**config.mk**
```make
export PLATFORM = asap7
export DESIGN_NAME = pdn_power_sequencer
export DESIGN_NICKNAME = d
export VERILOG_FILES = /design/src/rtl/pdn_power_sequencer.sv
export SDC_FILE = /design/constraint.sdc
export NUM_CORES = 1
export LEC_CHECK = 0
export ABC_AREA = 1
export BUFFER_PORTS_ARGS = -buffer_cell BUFx2_ASAP7_75t_R
export CORE_ASPECT_RATIO = 0.9
export CORE_MARGIN = 2
export CORE_UTILIZATION = 56
export CORNER = BC
export CTS_BUF_LIST = BUFx16f_ASAP7_75t_R
export DETAILED_ROUTE_END_ITERATION = 7
export HOLD_SLACK_MARGIN = 5.0
export PLACE_DENSITY = 0.77
export SLEW_MARGIN = 20
export SYNTH_ARGS = -nofsm -noshare
export SYNTH_HDL_FRONTEND = slang
export SYNTH_SLANG_ARGS = --single-unit
```
**constraint.sdc**
```tcl
# times in ps, capacitances in fF
create_clock -name clk -period 457 [get_ports clk]
set_clock_uncertainty 5 [all_clocks]
set_input_delay 45.7 -clock clk [delete_from_list [all_inputs] [get_ports clk]]
set_output_delay 45.7 -clock clk [all_outputs]
set_load 5 [all_outputs]
```
**src/rtl/pdn_power_sequencer.sv**
```systemverilog
// Supply-domain sequencer: ramps rails up in ascending order and down in descending
// order with a programmable settle gap, times out missing power-good and drops all rails on a fault.
module pdn_power_sequencer #(
    parameter int NUM_DOMAINS = 6,
    parameter int DELAY_W     = 8,
    parameter int TIMEOUT     = 255,
    parameter int TMO_W       = 8,
    localparam int IDX_W      = (NUM_DOMAINS > 1) ? $clog2(NUM_DOMAINS) : 1
) (
    input  logic                   clk,
    input  logic                   rst,
    input  logic                   req_on,
    input  logic                   req_off,
    input  logic [NUM_DOMAINS-1:0] domain_mask,
    input  logic [DELAY_W-1:0]     delay_cfg,
    input  logic [NUM_DOMAINS-1:0] pgood,
    output logic [NUM_DOMAINS-1:0] en,
    output logic                   busy,
    output logic                   all_on,
    output logic                   fault,
    output logic [IDX_W-1:0]       fault_idx
);

    localparam int CNT_W = (TMO_W > DELAY_W + 1) ? TMO_W : DELAY_W + 1;

    // Bits [4:2] of the encoding are the fault/all_on/busy flags, so those outputs come straight off flops.
    typedef enum logic [4:0] {
        OFF       = 5'b00000,
        UP_WAIT   = 5'b00100,
        UP_SETTLE = 5'b00101,
        DN_SETTLE = 5'b00110,
        ON        = 5'b01000,
        FAULT     = 5'b10000
    } state_t;

    state_t                  state_reg;
    logic [NUM_DOMAINS-1:0]  mask_reg;
    logic [NUM_DOMAINS-1:0]  en_reg;
    logic [IDX_W-1:0]        idx_reg;
    logic [IDX_W-1:0]        fault_idx_reg;
    logic [CNT_W-1:0]        cnt_reg;

    logic [NUM_DOMAINS-1:0]  drop;
    logic [IDX_W-1:0]        first_idx;
    logic [IDX_W-1:0]        drop_idx;
    logic [IDX_W-1:0]        nxt_idx;
    logic [IDX_W-1:0]        top_en_idx;
    logic                    nxt_any;
    logic                    drop_any;
    logic                    settle_done;
    logic                    timed_out;
    logic [CNT_W-1:0]        cnt_inc;

    // A rail still inside its own power-good wait is not yet monitored.
    generate
        for (genvar gi = 0; gi < NUM_DOMAINS; gi++) begin : g_drop
            assign drop[gi] = en_reg[gi] & ~pgood[gi]
                            & ~((state_reg == UP_WAIT) && (idx_reg == IDX_W'(gi)));
        end
    endgenerate

    assign drop_any    = |drop;
    assign settle_done = (cnt_reg >= CNT_W'(delay_cfg));
    assign timed_out   = (cnt_reg >= CNT_W'(TIMEOUT - 1));
    assign cnt_inc     = (&cnt_reg) ? cnt_reg : cnt_reg + CNT_W'(1);

    always_comb begin
        first_idx  = '0;
        drop_idx   = '0;
        nxt_idx    = '0;
        nxt_any    = 1'b0;
        top_en_idx = '0;
        for (int j = NUM_DOMAINS - 1; j >= 0; j--) begin
            if (domain_mask[j]) first_idx = IDX_W'(j);
            if (drop[j])        drop_idx  = IDX_W'(j);
            if (mask_reg[j] && (IDX_W'(j) > idx_reg)) begin
                nxt_idx = IDX_W'(j);
                nxt_any = 1'b1;
            end
        end
        for (int j = 0; j < NUM_DOMAINS; j++) begin
            if (en_reg[j]) top_en_idx = IDX_W'(j);
        end
    end

    always_ff @(posedge clk) begin
        if (rst) begin
            state_reg     <= OFF;
            mask_reg      <= '0;
            en_reg        <= '0;
            idx_reg       <= '0;
            fault_idx_reg <= '0;
            cnt_reg       <= '0;
        end else begin
            case (state_reg)
                OFF: begin
                    if (req_on && !req_off && (|domain_mask)) begin
                        mask_reg           <= domain_mask;
                        idx_reg            <= first_idx;
                        en_reg[first_idx]  <= 1'b1;
                        cnt_reg            <= '0;
                        state_reg          <= UP_WAIT;
                    end
                end
                UP_WAIT: begin
                    if (drop_any) begin
                        en_reg        <= '0;
                        fault_idx_reg <= drop_idx;
                        state_reg     <= FAULT;
                    end else if (!pgood[idx_reg] && timed_out) begin
                        en_reg        <= '0;
                        fault_idx_reg <= idx_reg;
                        state_reg     <= FAULT;
                    end else if (req_off) begin
                        en_reg[top_en_idx] <= 1'b0;
                        idx_reg            <= top_en_idx;
                        cnt_reg            <= '0;
                        state_reg          <= DN_SETTLE;
                    end else if (pgood[idx_reg]) begin
                        cnt_reg   <= '0;
                        state_reg <= UP_SETTLE;
                    end else begin
                        cnt_reg <= cnt_inc;
                    end
                end
                UP_SETTLE: begin
                    if (drop_any) begin
                        en_reg        <= '0;
                        fault_idx_reg <= drop_idx;
                        state_reg     <= FAULT;
                    end else if (req_off) begin
                        en_reg[top_en_idx] <= 1'b0;
                        idx_reg            <= top_en_idx;
                        cnt_reg            <= '0;
                        state_reg          <= DN_SETTLE;
                    end else if (settle_done) begin
                        if (nxt_any) begin
                            idx_reg         <= nxt_idx;
                            en_reg[nxt_idx] <= 1'b1;
                            cnt_reg         <= '0;
                            state_reg       <= UP_WAIT;
                        end else begin
                            state_reg <= ON;
                        end
                    end else begin
                        cnt_reg <= cnt_inc;
                    end
                end
                ON: begin
                    if (drop_any) begin
                        en_reg        <= '0;
                        fault_idx_reg <= drop_idx;
                        state_reg     <= FAULT;
                    end else if (req_off) begin
                        en_reg[top_en_idx] <= 1'b0;
                        idx_reg            <= top_en_idx;
                        cnt_reg            <= '0;
                        state_reg          <= DN_SETTLE;
                    end
                end
                DN_SETTLE: begin
                    if (settle_done) begin
                        if (|en_reg) begin
                            en_reg[top_en_idx] <= 1'b0;
                            idx_reg            <= top_en_idx;
                            cnt_reg            <= '0;
                        end else begin
                            state_reg <= OFF;
                        end
                    end else begin
                        cnt_reg <= cnt_inc;
                    end
                end
                FAULT: begin
                    if (req_off && !req_on) state_reg <= OFF;
                end
                default: begin
                    en_reg    <= '0;
                    state_reg <= OFF;
                end
            endcase
        end
    end

    assign en        = en_reg;
    assign busy      = state_reg[2];
    assign all_on    = state_reg[3];
    assign fault     = state_reg[4];
    assign fault_idx = fault_idx_reg;

endmodule
```
**asap7_excerpts/config.mk**
```make
# From asap7/config.mk (excerpt)
# The design's config.mk overrides what is set with ?=.
export DONT_USE_CELLS          = *x1p*_ASAP7* *xp*_ASAP7*
export DONT_USE_CELLS          += SDF* ICG*
export IO_PLACER_H             ?= M4
export IO_PLACER_V             ?= M5
export MIN_ROUTING_LAYER       ?= M2
export MIN_CLK_ROUTING_LAYER   ?= M4
export MAX_ROUTING_LAYER       ?= M7
```
**asap7_excerpts/tech.lef**
```lef
# From asap7/lef/asap7_tech_1x_201209.lef (excerpt)
LAYER M1
  TYPE ROUTING ;
  DIRECTION VERTICAL ;
  PITCH 0.036 ;
  WIDTH 0.018 ;
END M1
LAYER M2
  TYPE ROUTING ;
  DIRECTION HORIZONTAL ;
  WIDTH 0.018 ;
  PITCH 0.045 0.036 ;
END M2
LAYER M3
  TYPE ROUTING ;
  DIRECTION VERTICAL ;
  PITCH 0.036 ;
  WIDTH 0.018 ;
END M3
LAYER M4
  TYPE ROUTING ;
  DIRECTION HORIZONTAL ;
  PITCH 0.048 ;
  WIDTH 0.024 ;
END M4
LAYER M5
  TYPE ROUTING ;
  DIRECTION VERTICAL ;
  PITCH 0.048 ;
  WIDTH 0.024 ;
END M5
LAYER M6
  TYPE ROUTING ;
  DIRECTION HORIZONTAL ;
  PITCH 0.064 ;
  WIDTH 0.032 ;
END M6
LAYER M7
  TYPE ROUTING ;
  DIRECTION VERTICAL ;
  PITCH 0.064 ;
  WIDTH 0.032 ;
  TYPE ROUTING ;
  DIRECTION VERTICAL ;
END M7
# From asap7/lef/asap7sc7p5t_28_R_1x_220121a.lef (excerpt)
SITE asap7sc7p5t
  CLASS CORE ;
  SIZE 0.054 BY 0.270 ;
END asap7sc7p5t
```
**asap7_excerpts/setRC.tcl**
```tcl
# From asap7/setRC.tcl (excerpt)
# Resistance in kohm and capacitance in fF, per um of wire. Final timing uses extracted values instead.
set_layer_rc -layer M2 -resistance 4.62311E-02 -capacitance 1.84542E-01
set_layer_rc -layer M3 -resistance 3.63251E-02 -capacitance 1.53955E-01
set_layer_rc -layer M4 -resistance 2.03083E-02 -capacitance 1.89434E-01
set_layer_rc -layer M5 -resistance 1.93005E-02 -capacitance 1.71593E-01
set_layer_rc -layer M6 -resistance 1.18619E-02 -capacitance 1.76146E-01
set_layer_rc -layer M7 -resistance 1.25311E-02 -capacitance 1.47030E-01
set_wire_rc -signal -resistance 3.23151E-02 -capacitance 1.73323E-01
set_wire_rc -clock -resistance 5.13971E-02 -capacitance 1.44549E-01
```
**asap7_excerpts/cells.lib**
```liberty
/* Parts of the Liberty data used for synthesis and timing (excerpt, values as in the source). It
   holds, for a selection of cell families, the type with the most total area after synthesis of the
   first run. It also covers part of the worst setup path after synthesis of the first run. Delay
   tables are given for some arcs of that path, cut to the rows and columns near its slews and
   loads. Further tables are examples, with their first few index points only. Units and nominal
   conditions, the same in each file, are given once. Everything else is left out. */
/* asap7/lib/NLDM/asap7sc7p5t_AO_RVT_FF_nldm_211120.lib.gz */
library (asap7sc7p5t_AO_RVT_FF_nldm_211120) {
  delay_model : table_lookup;
  capacitive_load_unit (1,ff);
  leakage_power_unit : "1pW";
  time_unit : "1ps";
  voltage_unit : "1V";
  nom_temperature : 0;
  nom_voltage : 0.77;
  operating_conditions (PVT_0P77V_0C) {
    process : 1;
    temperature : 0;
    voltage : 0.77;
  }
  lu_table_template (delay_template_7x7_x1) {
    variable_1 : input_net_transition;
    variable_2 : total_output_net_capacitance;
  }
  cell (AOI21x1_ASAP7_75t_R) {
    area : 0.11664;
    leakage_power () {
      value : 80.7926;
    }
    pin (Y) {
      direction : output;
      function : "(!A1 * !B) + (!A2 * !B)";
      timing () {
        related_pin : "A2";
        timing_sense : negative_unate;
        timing_type : combinational;
        cell_rise (delay_template_7x7_x1) {
          index_1 ("10, 20");
          index_2 ("0.72, 1.44, 2.88, 5.76");
          values ( \
            "8.77546, 10.6628, 14.3608, 21.6687", \
            "10.5845, 12.7651, 16.7629, 24.143" \
          );
        }
      }
    }
    pin (A1) {
      direction : input;
      capacitance : 1.23979;
      rise_capacitance : 1.22328;
      fall_capacitance : 1.23979;
    }
    pin (A2) {
      direction : input;
      capacitance : 1.08977;
      rise_capacitance : 1.08884;
      fall_capacitance : 1.08977;
    }
    pin (B) {
      direction : input;
      capacitance : 1.24162;
      rise_capacitance : 1.24162;
      fall_capacitance : 1.23913;
    }
  }
}
/* asap7/lib/NLDM/asap7sc7p5t_INVBUF_RVT_FF_nldm_220122.lib.gz */
library (asap7sc7p5t_INVBUF_RVT_FF_nldm_211120) {
  lu_table_template (delay_template_7x7_x1) {
    variable_1 : input_net_transition;
    variable_2 : total_output_net_capacitance;
  }
  cell (BUFx6f_ASAP7_75t_R) {
    area : 0.1458;
    pin (Y) {
      direction : output;
      function : "A";
      timing () {
        related_pin : "A";
        timing_sense : positive_unate;
        timing_type : combinational;
        cell_rise (delay_template_7x7_x1) {
          index_1 ("10, 20, 40");
          index_2 ("5.76, 11.52");
          values ( \
            "14.4453, 17.3573", \
            "17.0001, 19.9247", \
            "20.5212, 23.5191" \
          );
        }
      }
    }
    pin (A) {
      direction : input;
      capacitance : 1.33316;
      rise_capacitance : 1.33316;
      fall_capacitance : 1.32962;
    }
  }
}
/* asap7/lib/NLDM/asap7sc7p5t_OA_RVT_FF_nldm_211120.lib.gz */
library (asap7sc7p5t_OA_RVT_FF_nldm_211120) {
  lu_table_template (delay_template_7x7_x1) {
    variable_1 : input_net_transition;
    variable_2 : total_output_net_capacitance;
  }
  cell (OAI21x1_ASAP7_75t_R) {
    area : 0.11664;
    leakage_power () {
      value : 91.5746;
    }
    pin (Y) {
      direction : output;
      function : "(!A1 * !A2) + (!B)";
      timing () {
        related_pin : "A2";
        timing_sense : negative_unate;
        timing_type : combinational;
        cell_fall (delay_template_7x7_x1) {
          index_1 ("10, 20");
          index_2 ("1.44, 2.88");
          values ( \
            "8.62288, 11.5487", \
            "10.1542, 13.3661" \
          );
        }
      }
    }
    pin (A1) {
      direction : input;
      capacitance : 1.23921;
      rise_capacitance : 1.23921;
      fall_capacitance : 1.22492;
    }
    pin (A2) {
      direction : input;
      capacitance : 1.07892;
      rise_capacitance : 1.07761;
      fall_capacitance : 1.07892;
    }
    pin (B) {
      direction : input;
      capacitance : 1.37889;
      rise_capacitance : 1.37827;
      fall_capacitance : 1.37889;
    }
  }
}
/* asap7/lib/NLDM/asap7sc7p5t_SIMPLE_RVT_FF_nldm_211120.lib.gz */
library (asap7sc7p5t_SIMPLE_RVT_FF_nldm_250407) {
  lu_table_template (delay_template_7x7) {
    variable_1 : input_net_transition;
    variable_2 : total_output_net_capacitance;
  }
  power_lut_template (power_template_7x7) {
    variable_1 : input_transition_time;
    variable_2 : total_output_net_capacitance;
  }
  cell (NAND2x1_ASAP7_75t_R) {
    area : 0.08748;
    cell_leakage_power : 73.0228;
    leakage_power () {
      value : 73.0228;
    }
    pin (Y) {
      direction : output;
      function : "(!A) + (!B)";
      internal_power () {
        related_pin : "B";
        rise_power (power_template_7x7) {
          index_1 ("5, 10");
          index_2 ("0.72, 1.44, 2.88");
          values ( \
            "0.258992, 0.283162, 0.305277", \
            "0.236216, 0.257186, 0.281577" \
          );
        }
      }
    }
    pin (A) {
      direction : input;
      capacitance : 1.07898;
      rise_capacitance : 1.07898;
      fall_capacitance : 1.04531;
    }
    pin (B) {
      direction : input;
      capacitance : 1.08055;
      rise_capacitance : 1.07894;
      fall_capacitance : 1.08055;
    }
  }
  cell (NOR2x1_ASAP7_75t_R) {
    area : 0.08748;
    cell_leakage_power : 45.8729;
    leakage_power () {
      value : 45.8729;
    }
    pin (Y) {
      direction : output;
      function : "(!A * !B)";
    }
    pin (A) {
      direction : input;
      capacitance : 1.08944;
      rise_capacitance : 1.05275;
      fall_capacitance : 1.08944;
    }
    pin (B) {
      direction : input;
      capacitance : 1.10419;
      rise_capacitance : 1.10419;
      fall_capacitance : 1.10223;
    }
  }
  cell (NOR3x1_ASAP7_75t_R) {
    area : 0.16038;
    pin (Y) {
      direction : output;
      function : "(!A * !B * !C)";
      timing () {
        related_pin : "C";
        timing_sense : negative_unate;
        timing_type : combinational;
        cell_fall (delay_template_7x7) {
          index_1 ("10, 20, 40, 80");
          index_2 ("0.72, 1.44, 2.88, 5.76");
          values ( \
            "10.9553, 12.8397, 16.4296, 23.3485", \
            "13.9144, 15.9371, 19.5794, 26.5266", \
            "18.2195, 20.7894, 25.2913, 32.9213", \
            "24.1915, 27.4813, 33.2726, 43.1563" \
          );
        }
      }
    }
    pin (A) {
      direction : input;
      capacitance : 1.43523;
      rise_capacitance : 1.43523;
      fall_capacitance : 1.43052;
    }
    pin (B) {
      direction : input;
      capacitance : 1.39649;
      rise_capacitance : 1.34722;
      fall_capacitance : 1.39649;
    }
    pin (C) {
      direction : input;
      capacitance : 1.3572;
      rise_capacitance : 1.30257;
      fall_capacitance : 1.3572;
    }
  }
}
/* asap7/lib/NLDM/asap7sc7p5t_SEQ_RVT_FF_nldm_220123.lib */
library (asap7sc7p5t_SEQ_RVT_FF_nldm_220123) {
  power_lut_template (passive_power_template_7x1) {
    variable_1 : input_transition_time;
  }
  cell (DFFHQNx1_ASAP7_75t_R) {
    area : 0.2916;
    leakage_power () {
      value : 150.698;
    }
    pin (QN) {
      direction : output;
      function : "IQN";
    }
    pin (CLK) {
      direction : input;
      capacitance : 0.52201;
      rise_capacitance : 0.517449;
      fall_capacitance : 0.52201;
      internal_power () {
        when : "(!D * !QN)";
        fall_power (passive_power_template_7x1) {
          index_1 ("5, 10, 20");
          values ( \
            "0.729938, 0.724046, 0.718802" \
          );
        }
      }
    }
    pin (D) {
      direction : input;
      capacitance : 0.62135;
      rise_capacitance : 0.62135;
      fall_capacitance : 0.619256;
    }
    ff (IQN,IQNN) {
      clocked_on : "CLK";
      next_state : "!D";
    }
  }
}
```
# --- Cells and area after synthesis of the first run, for the excerpt's cell types ---
synth_cell_usage:
  columns: ["cell", "n", "total_area_um2"]
  rows:
  - ["DFFHQNx1", 31, 9.040]
  - ["NAND2x1", 69, 6.036]
  - ["AOI21x1", 51, 5.949]
  - ["NOR2x1", 63, 5.511]
  - ["OAI21x1", 46, 5.365]
  - ["NOR3x1", 5, 0.802]
  - ["BUFx6f", 4, 0.583]
  - ["other types (24)", 224, 20.558]
  - ["all cells", 493, 53.844]

# --- Cell delays on the worst setup path before layout of the first run ---
# No wires, ideal clock.
synth_launch:
  path_type: "reg-to-reg"
  launch_clock_arrival_ps: 0.0
synth_arcs:
  columns: ["cell", "arc", "edges", "input_transition_ps", "fanout", "load_cap_fF", "cell_delay_ps"]
  rows:
  - ["DFFHQNx1", "CLK to QN", "rise to fall", 0.0, 4, 5.04, 46.7]
  - ["NAND2x2", "B to Y", "fall to rise", 34.8, 2, 3.28, 16.8]
  - ["NOR2x2", "B to Y", "rise to fall", 19.4, 5, 6.70, 16.7]
  - ["NAND2x2", "B to Y", "fall to rise", 25.0, 2, 2.41, 13.0]
  - ["BUFx6f", "A to Y", "rise to rise", 14.6, 10, 10.35, 17.9]
  - ["OAI21x1", "A2 to Y", "rise to fall", 13.9, 2, 2.31, 11.0]
  - ["NAND2x1", "B to Y", "fall to rise", 15.9, 3, 3.25, 16.9]
  - ["NOR3x1", "C to Y", "rise to fall", 25.3, 3, 2.85, 21.0]
  - ["BUFx3", "A to Y", "fall to fall", 25.4, 10, 9.54, 25.7]
  - ["AOI21x1", "A2 to Y", "fall to rise", 19.1, 2, 2.50, 15.5]
  - ["NAND2x1", "B to Y", "rise to fall", 22.4, 5, 5.42, 19.9]
  - ["NAND2x1", "B to Y", "fall to rise", 29.1, 1, 1.22, 13.8]
  - ["AOI21x1", "A1 to Y", "rise to fall", 19.8, 1, 0.62, 9.2]
synth_path_end:
  t_arrival_ps: 244.1
  required_ps: 440.4
  slack_ps: 196.3

==> impl_metrics.csv, run 1 <==
group,metric,value,unit
die,die_w,14.34,microns
placed_design,gp_congestion,0.6054,
critical_path,path_max_fanout,15,
sta,finalCritPeriodShare,70.37,%
detailed_routing,wl_m3,517,microns
global_routing,grt_max_degree,23,
sta,finalWorstSetupSlack,135.4,ps
critical_path,critical_path.startpoint,"state_reg[3]",
job,cap_violations,0,
synth,synth_seq_cells,31,
detailed_routing,wl_m4,111,microns
critical_path,r2r_start,"state_reg[3]",
run_status,status,"completed",
detailed_routing,wl_m2,465,microns
placed_design,post-place-ws,143.7,ps
critical_path,cp-start-kind,"register",
die,core_area,91.42,sq um
critical_path,reg2regPathDepth,12,
detailed_routing,viasPerCell,6.952,
sta,hold_viol_final,0,
synth,syn_avg_cell_area,0.1092,sq um
synth,syn_nets,517,
global_routing,grt_pass1_vias,3849,
clocking,htree_levels,2,
final_layout,multi_input_area,39.40,sq um
global_routing,grt_pass1_wl,1.834,mm
power_and_ir_drop,switching_share,52.61,%
critical_path,worstSetupEndpoint,"idx_reg[0]",
power_and_ir_drop,p_seq_share,18.6,%
final_layout,layout-drive-gt1-share,18.76,%
final_layout,fillCellCount,481,
critical_path,rr_endpoint,"idx_reg[0]",
synth,syn_inst,493,
global_routing,grt_use_total,7.087,%
clocking,clk_path_buf_depth,2,
clocking,ctsHoldBuffers,0,
synth,synth_cell_type_count,31,
power_and_ir_drop,peakVddDrop,0.007341,V
sta,slew_viol_final,0,
sta,final.min_clock_period,321.6,ps
worst_hold_path,hp-class,"reg2reg",
final_layout,regArea,9.040,sq um
critical_path,worstPathArrival,334,ps
clocking,cts_tree,"built",
sta,rsz0062_at_grt,"false",
placed_design,numPortBuffers,35,
power_and_ir_drop,power.switching,0.5189,mW
detailed_routing,dr.pass1.iters,4,
power_and_ir_drop,powerDensity,16800,nW/um^2
sta,slew_headroom,67.15,%
global_routing,gr-total-overflow,0,
critical_path,worstSetupEndpointType,"register",
sta,whs,36.30,ps
power_and_ir_drop,comb_power_share,64.0,%
final_layout,final_nets,540,
final_layout,largest_register_ffs,9,
die,start_util,58.90,%
final_layout,final_cell_mix,"INVx1 (75), NAND2x1 (69), NOR2x1 (63)",
power_and_ir_drop,p_leak,36.46,nW
critical_path,critPathKind,"reg2reg",
die,pin_count,36,
clocking,clk_pin_slew,9,ps
placed_design,dpl.hpwl,926.4,microns
synth,synth_top_cells_by_area,"DFFHQNx1 (17%), NAND2x1 (11%), AOI21x1 (11%)",
clocking,clk_latency,32,ps
power_and_ir_drop,internal_power,0.4673,mW
die,die_area,190.7,sq um
critical_path,required,469,ps
die,die_h,13.30,microns
power_and_ir_drop,clockPowerShare,17.4,%
synth,synthesis.area,53.84,sq um
clocking,numCtsBuffers,5,
sta,final-setup-viol-count,0,
clocking,cts_resized,0,
detailed_routing,totalWireLength,1.122,mm
final_layout,final_common_cell,"INVx1",
detailed_routing,drt_iter0_markers,84,
detailed_routing,wl_per_cell,1.925,microns
synth,synth_top_area_share,16.79,%
final_layout,area_delta_synth_final,8.990,%
clocking,clock-root-buffer,"BUFx16f",
final_layout,fin_util,64.19,%
synth,yosys_warnings,1,
die,placementRows,33,
final_layout,n_antenna_cell,0,
clocking,postCtsSetupBuffers,0,
detailed_routing,drc,0,
sta,fmax,3110,MHz
detailed_routing,ant_nets,0,
critical_path,reg2reg_slack,135,ps
sta,tightestPinTransition,105.1,ps
detailed_routing,num_vias,4053,
synth,netlist.top_cell.by_area,"DFFHQNx1",
sta,timing.setup.tns,0,ps
synth,ys_seq_area_share,16.79,%
clocking,clock_sinks,31,
-- cell type report --
type                    count  area share, %
clock buffers               6          3.280
repair buffers             36          4.696
inverters                  79          6.012
multi-input cells         363          67.13
flip-flops and latches     31          15.40
clock inverters             2         0.1988
well taps                  66          3.280
-- routing by layer --
layer | share of wire, % | up-vias | GRT usage [%]
M5 | 2.4 | 0 | 1.450
M2 | 41 | 2163 | 17.61
M4 | 9.9 | 29 | 1.827
M7 | 0 | - | 0
M3 | 46 | 220 | 13.42
M1 | - | 1641 | -
M6 | 0 | 0 | 0
-- how the worst min path moves through the flow --
stage | startpoint | end | slack, ps | cells after the start
global route | fault_idx[2] | fault_idx[2] | 39 | 1
floorplan | fault_idx[2] | fault_idx[2] | 34 | 1
global placement | fault_idx[2] | fault_idx[2] | 35 | 1
CTS | fault_idx[2] | fault_idx[2] | 37 | 1
detailed placement | fault_idx[2] | fault_idx[2] | 37 | 1
finish | fault_idx[2] | fault_idx[2] | 36 | 1
-- metrics by stage --
step	cells	cell area [sq um]	power, mW
after floorplan	493	53.84	0.7599
after global placement	574	56.44	0.7909
after detailed placement	575	56.64	0.8128
after CTS	583	58.68	0.9844
after global routing	583	58.68	1.018
final	583	58.68	0.9862
-- cells in the mapped netlist (all sizes together) --
library cell / n
AND2: 18
AND3: 8
AO21: 22
AO22: 1
AO31: 1
AOI21: 51
AOI211: 6
AOI22: 5
BUF: 20
DFFHQN: 31
INV: 79
NAND2: 74
NAND3: 28
NOR2: 68
NOR3: 5
OA21: 5
OA211: 4
OAI21: 46
OAI22: 2
OR2: 5
OR3: 3
OR4: 5
XNOR2: 1
XOR2: 5
-- logic make-up (layout without fill, tap and decap cells) --
| logic type | Yosys count | after routing | share of synthesized area (%) |
|---|---|---|---|
| compound gates | 143 | 143 | 30.92 |
| xor+xnor | 6 | 6 | 1.787 |
| buf+inv | 99 | 123 | 10.05 |
| flops | 31 | 31 | 16.79 |
| simple gates | 214 | 214 | 40.45 |
-- power groups by stage --
stage                     Clock (mW)  Sequential (mW)  Combinational (mW)
after CTS                      0.172            0.183               0.630
after floorplan                    0            0.165               0.595
after global placement             0            0.185               0.606
final                          0.171            0.183               0.632
after detailed placement           0            0.185               0.628
after global routing           0.175            0.185               0.658
-- worst max-delay path, stage by stage (launching register included) --
cell and delay [ps]:
DFFHQNx1 50, NAND2x2 17, NOR2x2 17, NAND2x2 29
OAI21x1 20, NAND2x2 18, NOR2x2 17, NAND2x2 24
AOI21x1 31, BUFx10 32, INVx1 18, OAI21x1 10
AOI21x1 10
Power figures use the tool's default switching activity.
==> run 2, diff against run 1 <==
==> constraint.sdc (replaced) <==
# times in ps, capacitances in fF
create_clock -name clk -period 336 [get_ports clk]
set_clock_uncertainty 5 [all_clocks]
set_input_delay 33.6 -clock clk [delete_from_list [all_inputs] [get_ports clk]]
set_output_delay 33.6 -clock clk [all_outputs]
set_load 5 [all_outputs]
==> run 2 against run 1 <==
Total power up 35%. Wire length down 0.89%. Sequential cell count unchanged. Clock power up 21%. Cell count up 1.0%. Combinational power up 39%. Global-route usage down 0.063 points. Critical endpoint is now cnt_reg[5]. Largest power group unchanged.
==> impl_metrics.csv, run 2 (synthesis gave the netlist of run 1 again) <==
group,metric,value,unit
global_routing,grt_pass1_vias,3752,
critical_path,cp-start-kind,"register",
die,die_area,190.7,sq um
run_status,status,"completed",
final_layout,final_common_cell,"INVx1",
final_layout,layout-drive-gt1-share,19.69,%
critical_path,path_buf_inv,1,
critical_path,critical_path.startpoint,"state_reg[3]",
sta,rsz0062_at_grt,"false",
global_routing,gr-total-overflow,0,
sta,slew_headroom,67.68,%
critical_path,worst-path-stages,11,
job,cap_violations,0,
global_routing,grt_use_total,7.024,%
power_and_ir_drop,peakVddDrop,0.01035,V
power_and_ir_drop,powerDensity,22560,nW/um^2
power_and_ir_drop,p_total,1.329,mW
critical_path,reg2regPathDepth,11,
final_layout,n_antenna_cell,0,
sta,fmax,3285,MHz
die,die_w,14.34,microns
critical_path,rr_endpoint,"cnt_reg[5]",
die,start_util,58.90,%
detailed_routing,viasPerCell,6.935,
sta,timing.setup.tns,0,ps
critical_path,required,349,ps
placed_design,numPortBuffers,35,
detailed_routing,totalWireLength,1.112,mm
clocking,clk_pin_slew,8,ps
critical_path,slowest_stage,"DFFHQNx1",
placed_design,gp_congestion,0.5868,
critical_path,worstSetupEndpointType,"register",
die,core_area,91.42,sq um
worst_hold_path,hp-class,"in2reg",
clocking,cts_resized,0,
final_layout,area_delta_synth_final,9.396,%
die,pin_count,36,
critical_path,critPathKind,"reg2reg",
clocking,htree_levels,2,
detailed_routing,wl_per_cell,1.888,microns
clocking,clk_path_buf_depth,2,
critical_path,worst_path_largest_cell_delay,49,ps
critical_path,worstSetupEndpoint,"cnt_reg[5]",
critical_path,worstPathArrival,317,ps
critical_path,reg2reg_slack,32,ps
sta,hold_viol_final,0,
clocking,ctsHoldBuffers,0,
critical_path,path_max_fanout,11,
clocking,numCtsBuffers,5,
placed_design,dpl.hpwl,923.1,microns
sta,slew_viol_final,0,
sta,final.min_clock_period,304.4,ps
final_layout,largest_register_ffs,9,
clocking,postCtsSetupBuffers,0,
detailed_routing,ant_nets,0,
detailed_routing,drc,0,
critical_path,r2r_start,"state_reg[3]",
detailed_routing,num_vias,4085,
die,placementRows,33,
clocking,clock_sinks,31,
global_routing,grt_max_degree,23,
sta,finalCritPeriodShare,90.59,%
sta,tightestPinTransition,103.4,ps
die,die_h,13.30,microns
clocking,cts_tree,"built",
final_layout,final_nets,546,
critical_path,crit_top_cell,"NAND2x2",
placed_design,place_inst,581,
critical_path,cp_top_family,"simple AND/OR/NAND/NOR gates",
global_routing,grt_pass1_wl,1.794,mm
clocking,clock-root-buffer,"BUFx16f",
power_and_ir_drop,p_leak,36.69,nW
final_layout,instances_no_fill,589,
final_layout,final_cell_mix,"INVx1 (75), NAND2x1 (69), NOR2x1 (63)",
critical_path,critical_path.cell_chain,"NAND2x2, NOR2x2, NAND2x2, OAI21x1, NAND2x2, NOR2x2, NAND2x2, AOI21x1, BUFx6f, AO21x1, AOI21x1",
detailed_routing,drt_iter0_markers,76,
clocking,clk_latency,32,ps
sta,final-setup-viol-count,0,
detailed_routing,dr.pass1.iters,4,
## run 2: changes by cell type in the layout (fill, tap and decap cells not counted), sizes merged
cell | previous run | this run
INV | 81 | 82
BUF | 42 | 47
## run 2: worst reg2reg max path, stage by stage, from the launching register on
cell and delay, ps:
DFFHQNx1 49, NAND2x2 18, NOR2x2 17, NAND2x2 30, OAI21x1 23, NAND2x2 18, NOR2x2 17, NAND2x2 25
AOI21x1 31, BUFx6f 29, AO21x1 19, AOI21x1 9
## run 2: cell type report
class / instances / area, sq um
Clock inverter: 3 / 0.1895
Tap cell: 66 / 1.925
Multi-Input combinational cell: 363 / 39.40
Timing Repair Buffer: 42 / 3.222
Sequential cell: 31 / 9.040
Clock buffer: 5 / 1.604
Inverter: 79 / 3.528
Fill cell: 495 / 32.51
## run 2: per-layer routing
layer  up-vias  GRT usage [%]  wire, microns
M1        1653              -              -
M2        2170          17.51            455
M3         234          13.01            501
M4          28          1.827            124
M5           0          1.744             30
M6           0              0              0
M7           -              0              0
## run 2: where the power goes
| group | internal (mW) | switching (mW) | leakage (nW) | total (mW) |
|---|---|---|---|---|
| sequential | 0.198 | 0.0447 | 5.08 | 0.243 |
| clock | 0.138 | 0.0686 | 1.74 | 0.207 |
| combinational | 0.284 | 0.595 | 29.9 | 0.879 |
| total | 0.621 | 0.708 | 36.7 | 1.33 |
## run 2: stage by stage
| step | cell area, sq um | hold WS [ps] | utilization, % | setup WS [ps] |
|---|---|---|---|---|
| 2_1_floorplan | 53.84 | 34.05 | - | 75.28 |
| 3_3_place_gp | 57.11 | 35.30 | 62.47 | 45.76 |
| 3_5_place_dp | 57.11 | 36.48 | 62.47 | 38.28 |
| 4_1_cts | 58.90 | 27.02 | 64.43 | 34.71 |
| 5_1_grt | 58.90 | 27.48 | 64.43 | 22.12 |
| 6_report | 58.90 | 28.16 | 64.43 | 31.63 |
## run 2: how the worst min path moves through the flow
stage | from | endpoint | slack (ps) | depth (start not counted)
after floorplan | fault_idx[2] | fault_idx[2] | 34 | 1
after global placement | fault_idx[2] | fault_idx[2] | 35 | 1
after detailed placement | fault_idx[2] | fault_idx[2] | 36 | 1
after CTS | domain_mask[1] | mask_reg[1] | 27 | 3
after global routing | domain_mask[3] | mask_reg[3] | 27 | 3
final | domain_mask[1] | mask_reg[1] | 28 | 3
==> run 3, diff against run 2 <==
--- a/config.mk
+++ b/config.mk
@@ -5,7 +5,6 @@
 export SDC_FILE = /design/constraint.sdc
 export NUM_CORES = 1
 export LEC_CHECK = 0
-export ABC_AREA = 1
 export BUFFER_PORTS_ARGS = -buffer_cell BUFx2_ASAP7_75t_R
 export CORE_ASPECT_RATIO = 0.9
 export CORE_MARGIN = 2
@@ -14,7 +13,7 @@
 export CTS_BUF_LIST = BUFx16f_ASAP7_75t_R
 export DETAILED_ROUTE_END_ITERATION = 7
 export HOLD_SLACK_MARGIN = 5.0
-export PLACE_DENSITY = 0.77
+export PLACE_DENSITY = 0.78
 export SLEW_MARGIN = 20
 export SYNTH_ARGS = -nofsm -noshare
 export SYNTH_HDL_FRONTEND = slang
==> run 3 against run 2 <==
Worst setup slack improved by 4.3 ps. Wire length fell by 15%. Largest cell class unchanged. Critical path type unchanged. Combinational power fell by 35%.
==> impl_metrics.csv, run 3 <==
group,metric,value,unit
synth,synth_cell_type_count,39,
detailed_routing,wl_per_cell,2.126,microns
synth,syn_nets,380,
final_layout,final_cell_mix,"INVx1 (44), BUFx2 (35), AO21x1 (34)",
synth,netlist.top_cell.by_area,"DFFHQNx1",
die,placementRows,29,
synth,yosys_warnings,1,
sta,slew_viol_final,0,
final_layout,final_nets,408,
clocking,cts_resized,0,
final_layout,layout-drive-gt1-share,38.70,%
clocking,clock_sinks,31,
critical_path,cp-start-kind,"register",
clocking,clk_latency,32,ps
critical_path,worstPathArrival,322,ps
job,cap_violations,0,
synth,syn_avg_cell_area,0.1141,sq um
synth,synth_flop_cell,"DFFHQNx1",
detailed_routing,totalWireLength,942,microns
detailed_routing,ant_nets,0,
placed_design,post-place-ws,36.52,ps
detailed_routing,drc,0,
clocking,numCtsBuffers,5,
die,die_h,12.08,microns
clocking,clk_path_buf_depth,2,
critical_path,path_max_fanout,14,
detailed_routing,num_vias,3471,
die,core_area,69.77,sq um
clocking,clk_pin_slew,9,ps
global_routing,grt_use_total,7.258,%
power_and_ir_drop,p_total,1.001,mW
synth,synth_top_area_share,22.26,%
synth,synth_top_cells_by_area,"DFFHQNx1 (22%), AO21x1 (7.3%), OA211x2 (6.6%)",
synth,yosys-top-cells-count,"INVx1 (44), AO21x1 (34), DFFHQNx1 (31)",
clocking,htree_levels,2,
sta,fmax,3332,MHz
critical_path,required,357,ps
detailed_routing,drt_iter0_markers,150,
critical_path,worstSetupEndpointType,"register",
sta,slew_headroom,67.02,%
sta,rsz0062_at_grt,"false",
clocking,postCtsSetupBuffers,0,
clocking,cts_tree,"built",
synth,ys_seq_area_share,22.26,%
die,die_w,12.98,microns
die,start_util,58.20,%
sta,finalWorstSetupSlack,35.92,ps
synth,synthArstFlopShare,0,%
synth,synth_seq_cells,31,
synth,yosysMostFrequentCell,"INVx1",
run_status,status,"completed",
sta,final-setup-viol-count,0,
final_layout,n_antenna_cell,0,
power_and_ir_drop,powerDensity,22170,nW/um^2
clocking,clock-root-buffer,"BUFx16f",
clocking,ctsHoldBuffers,0,
placed_design,placed_cell_area,43.38,sq um
global_routing,grt_max_degree,24,
synth,synthesis.area,40.61,sq um
placed_design,dpl.hpwl,743,microns
die,die_area,156.7,sq um
global_routing,grt_pass1_vias,3079,
sta,hold_viol_final,0,
power_and_ir_drop,peakVddDrop,0.006388,V
final_layout,final_common_cell,"INVx1",
placed_design,numPortBuffers,35,
critical_path,critPathKind,"reg2reg",
placed_design,gp_congestion,0.6029,
sta,timing.setup.tns,0,ps
final_layout,finish.instance_area,45.17,sq um
worst_hold_path,hp-class,"in2reg",
global_routing,grt_pass1_wl,1.512,mm
sta,whs,13.85,ps
die,pin_count,36,
synth,syn_inst,356,
detailed_routing,viasPerCell,7.835,
global_routing,gr-total-overflow,0,
sta,tightestPinTransition,105.5,ps
sta,final.min_clock_period,300.1,ps
power_and_ir_drop,p_leak,31.06,nW
final_layout,largest_register_ffs,9,
sta,finalCritPeriodShare,89.31,%
detailed_routing,dr.pass1.iters,4,
final_layout,area_delta_synth_final,11.24,%
[run 3: layout make-up]
type,instances,area [sq um]
Multi-Input combinational cell,262,27.75
Fill cell,386,24.60
Sequential cell,31,9.040
Timing Repair Buffer,39,2.901
Inverter,45,1.997
Tap cell,58,1.691
Clock buffer,5,1.604
Clock inverter,3,0.1895
[run 3: worst max-delay path, stage by stage (launching register included)]
cell	delay, ps
DFFHQNx1	56
AND3x4	32
AND3x2	22
OA211x2	32
OA211x2	24
BUFx3	22
AND3x1	24
OR5x1	34
AO21x1	15
OA211x2	24
[run 3: metrics by stage]
step           instances  utilization (%)
2_1_floorplan        356                -
3_3_place_gp         435            62.17
3_5_place_dp         435            62.17
4_1_cts              443            64.74
5_1_grt              443            64.74
6_report             443            64.74
[run 3: cells by family (layout without fill, tap and decap cells)]
family	after synthesis	in the layout	share of synthesized area, %
buffers and inverters	63	92	9.408
and+or+nand+nor	140	140	33.07
xor gates and xnor gates	10	10	4.057
DFF	31	31	22.26
AOI/OAI and AO/OA	112	112	31.20
[run 3: per-layer routing]
layer | track usage, % | vias up | wire length [microns]
M3 | 13.26 | 251 | 433
M6 | 0 | 0 | 0
M7 | 0 | - | 0
M2 | 17.85 | 1854 | 360
M4 | 2.121 | 32 | 114
M5 | 2.200 | 0 | 34
M1 | - | 1334 | -
[run 3: report_power, final]
group	total [mW]	internal, mW	leakage (nW)	switching [mW]
clock	0.207	0.138	1.74	0.0682
combinational	0.570	0.254	24.2	0.316
sequential	0.225	0.188	5.08	0.0371
[run 3: path summary, 6_finish.rpt]
path | startpoint | to | slack [ps] | depth (start not counted)
setup / recovery | state_reg[0] | en[0] | 36 | 9
hold reg to reg | fault_idx[1] | fault_idx[1] | 46 | 2
setup reg to reg | state_reg[0] | en[0] | 36 | 9
hold / removal | rst | idx_reg[0] | 14 | 2
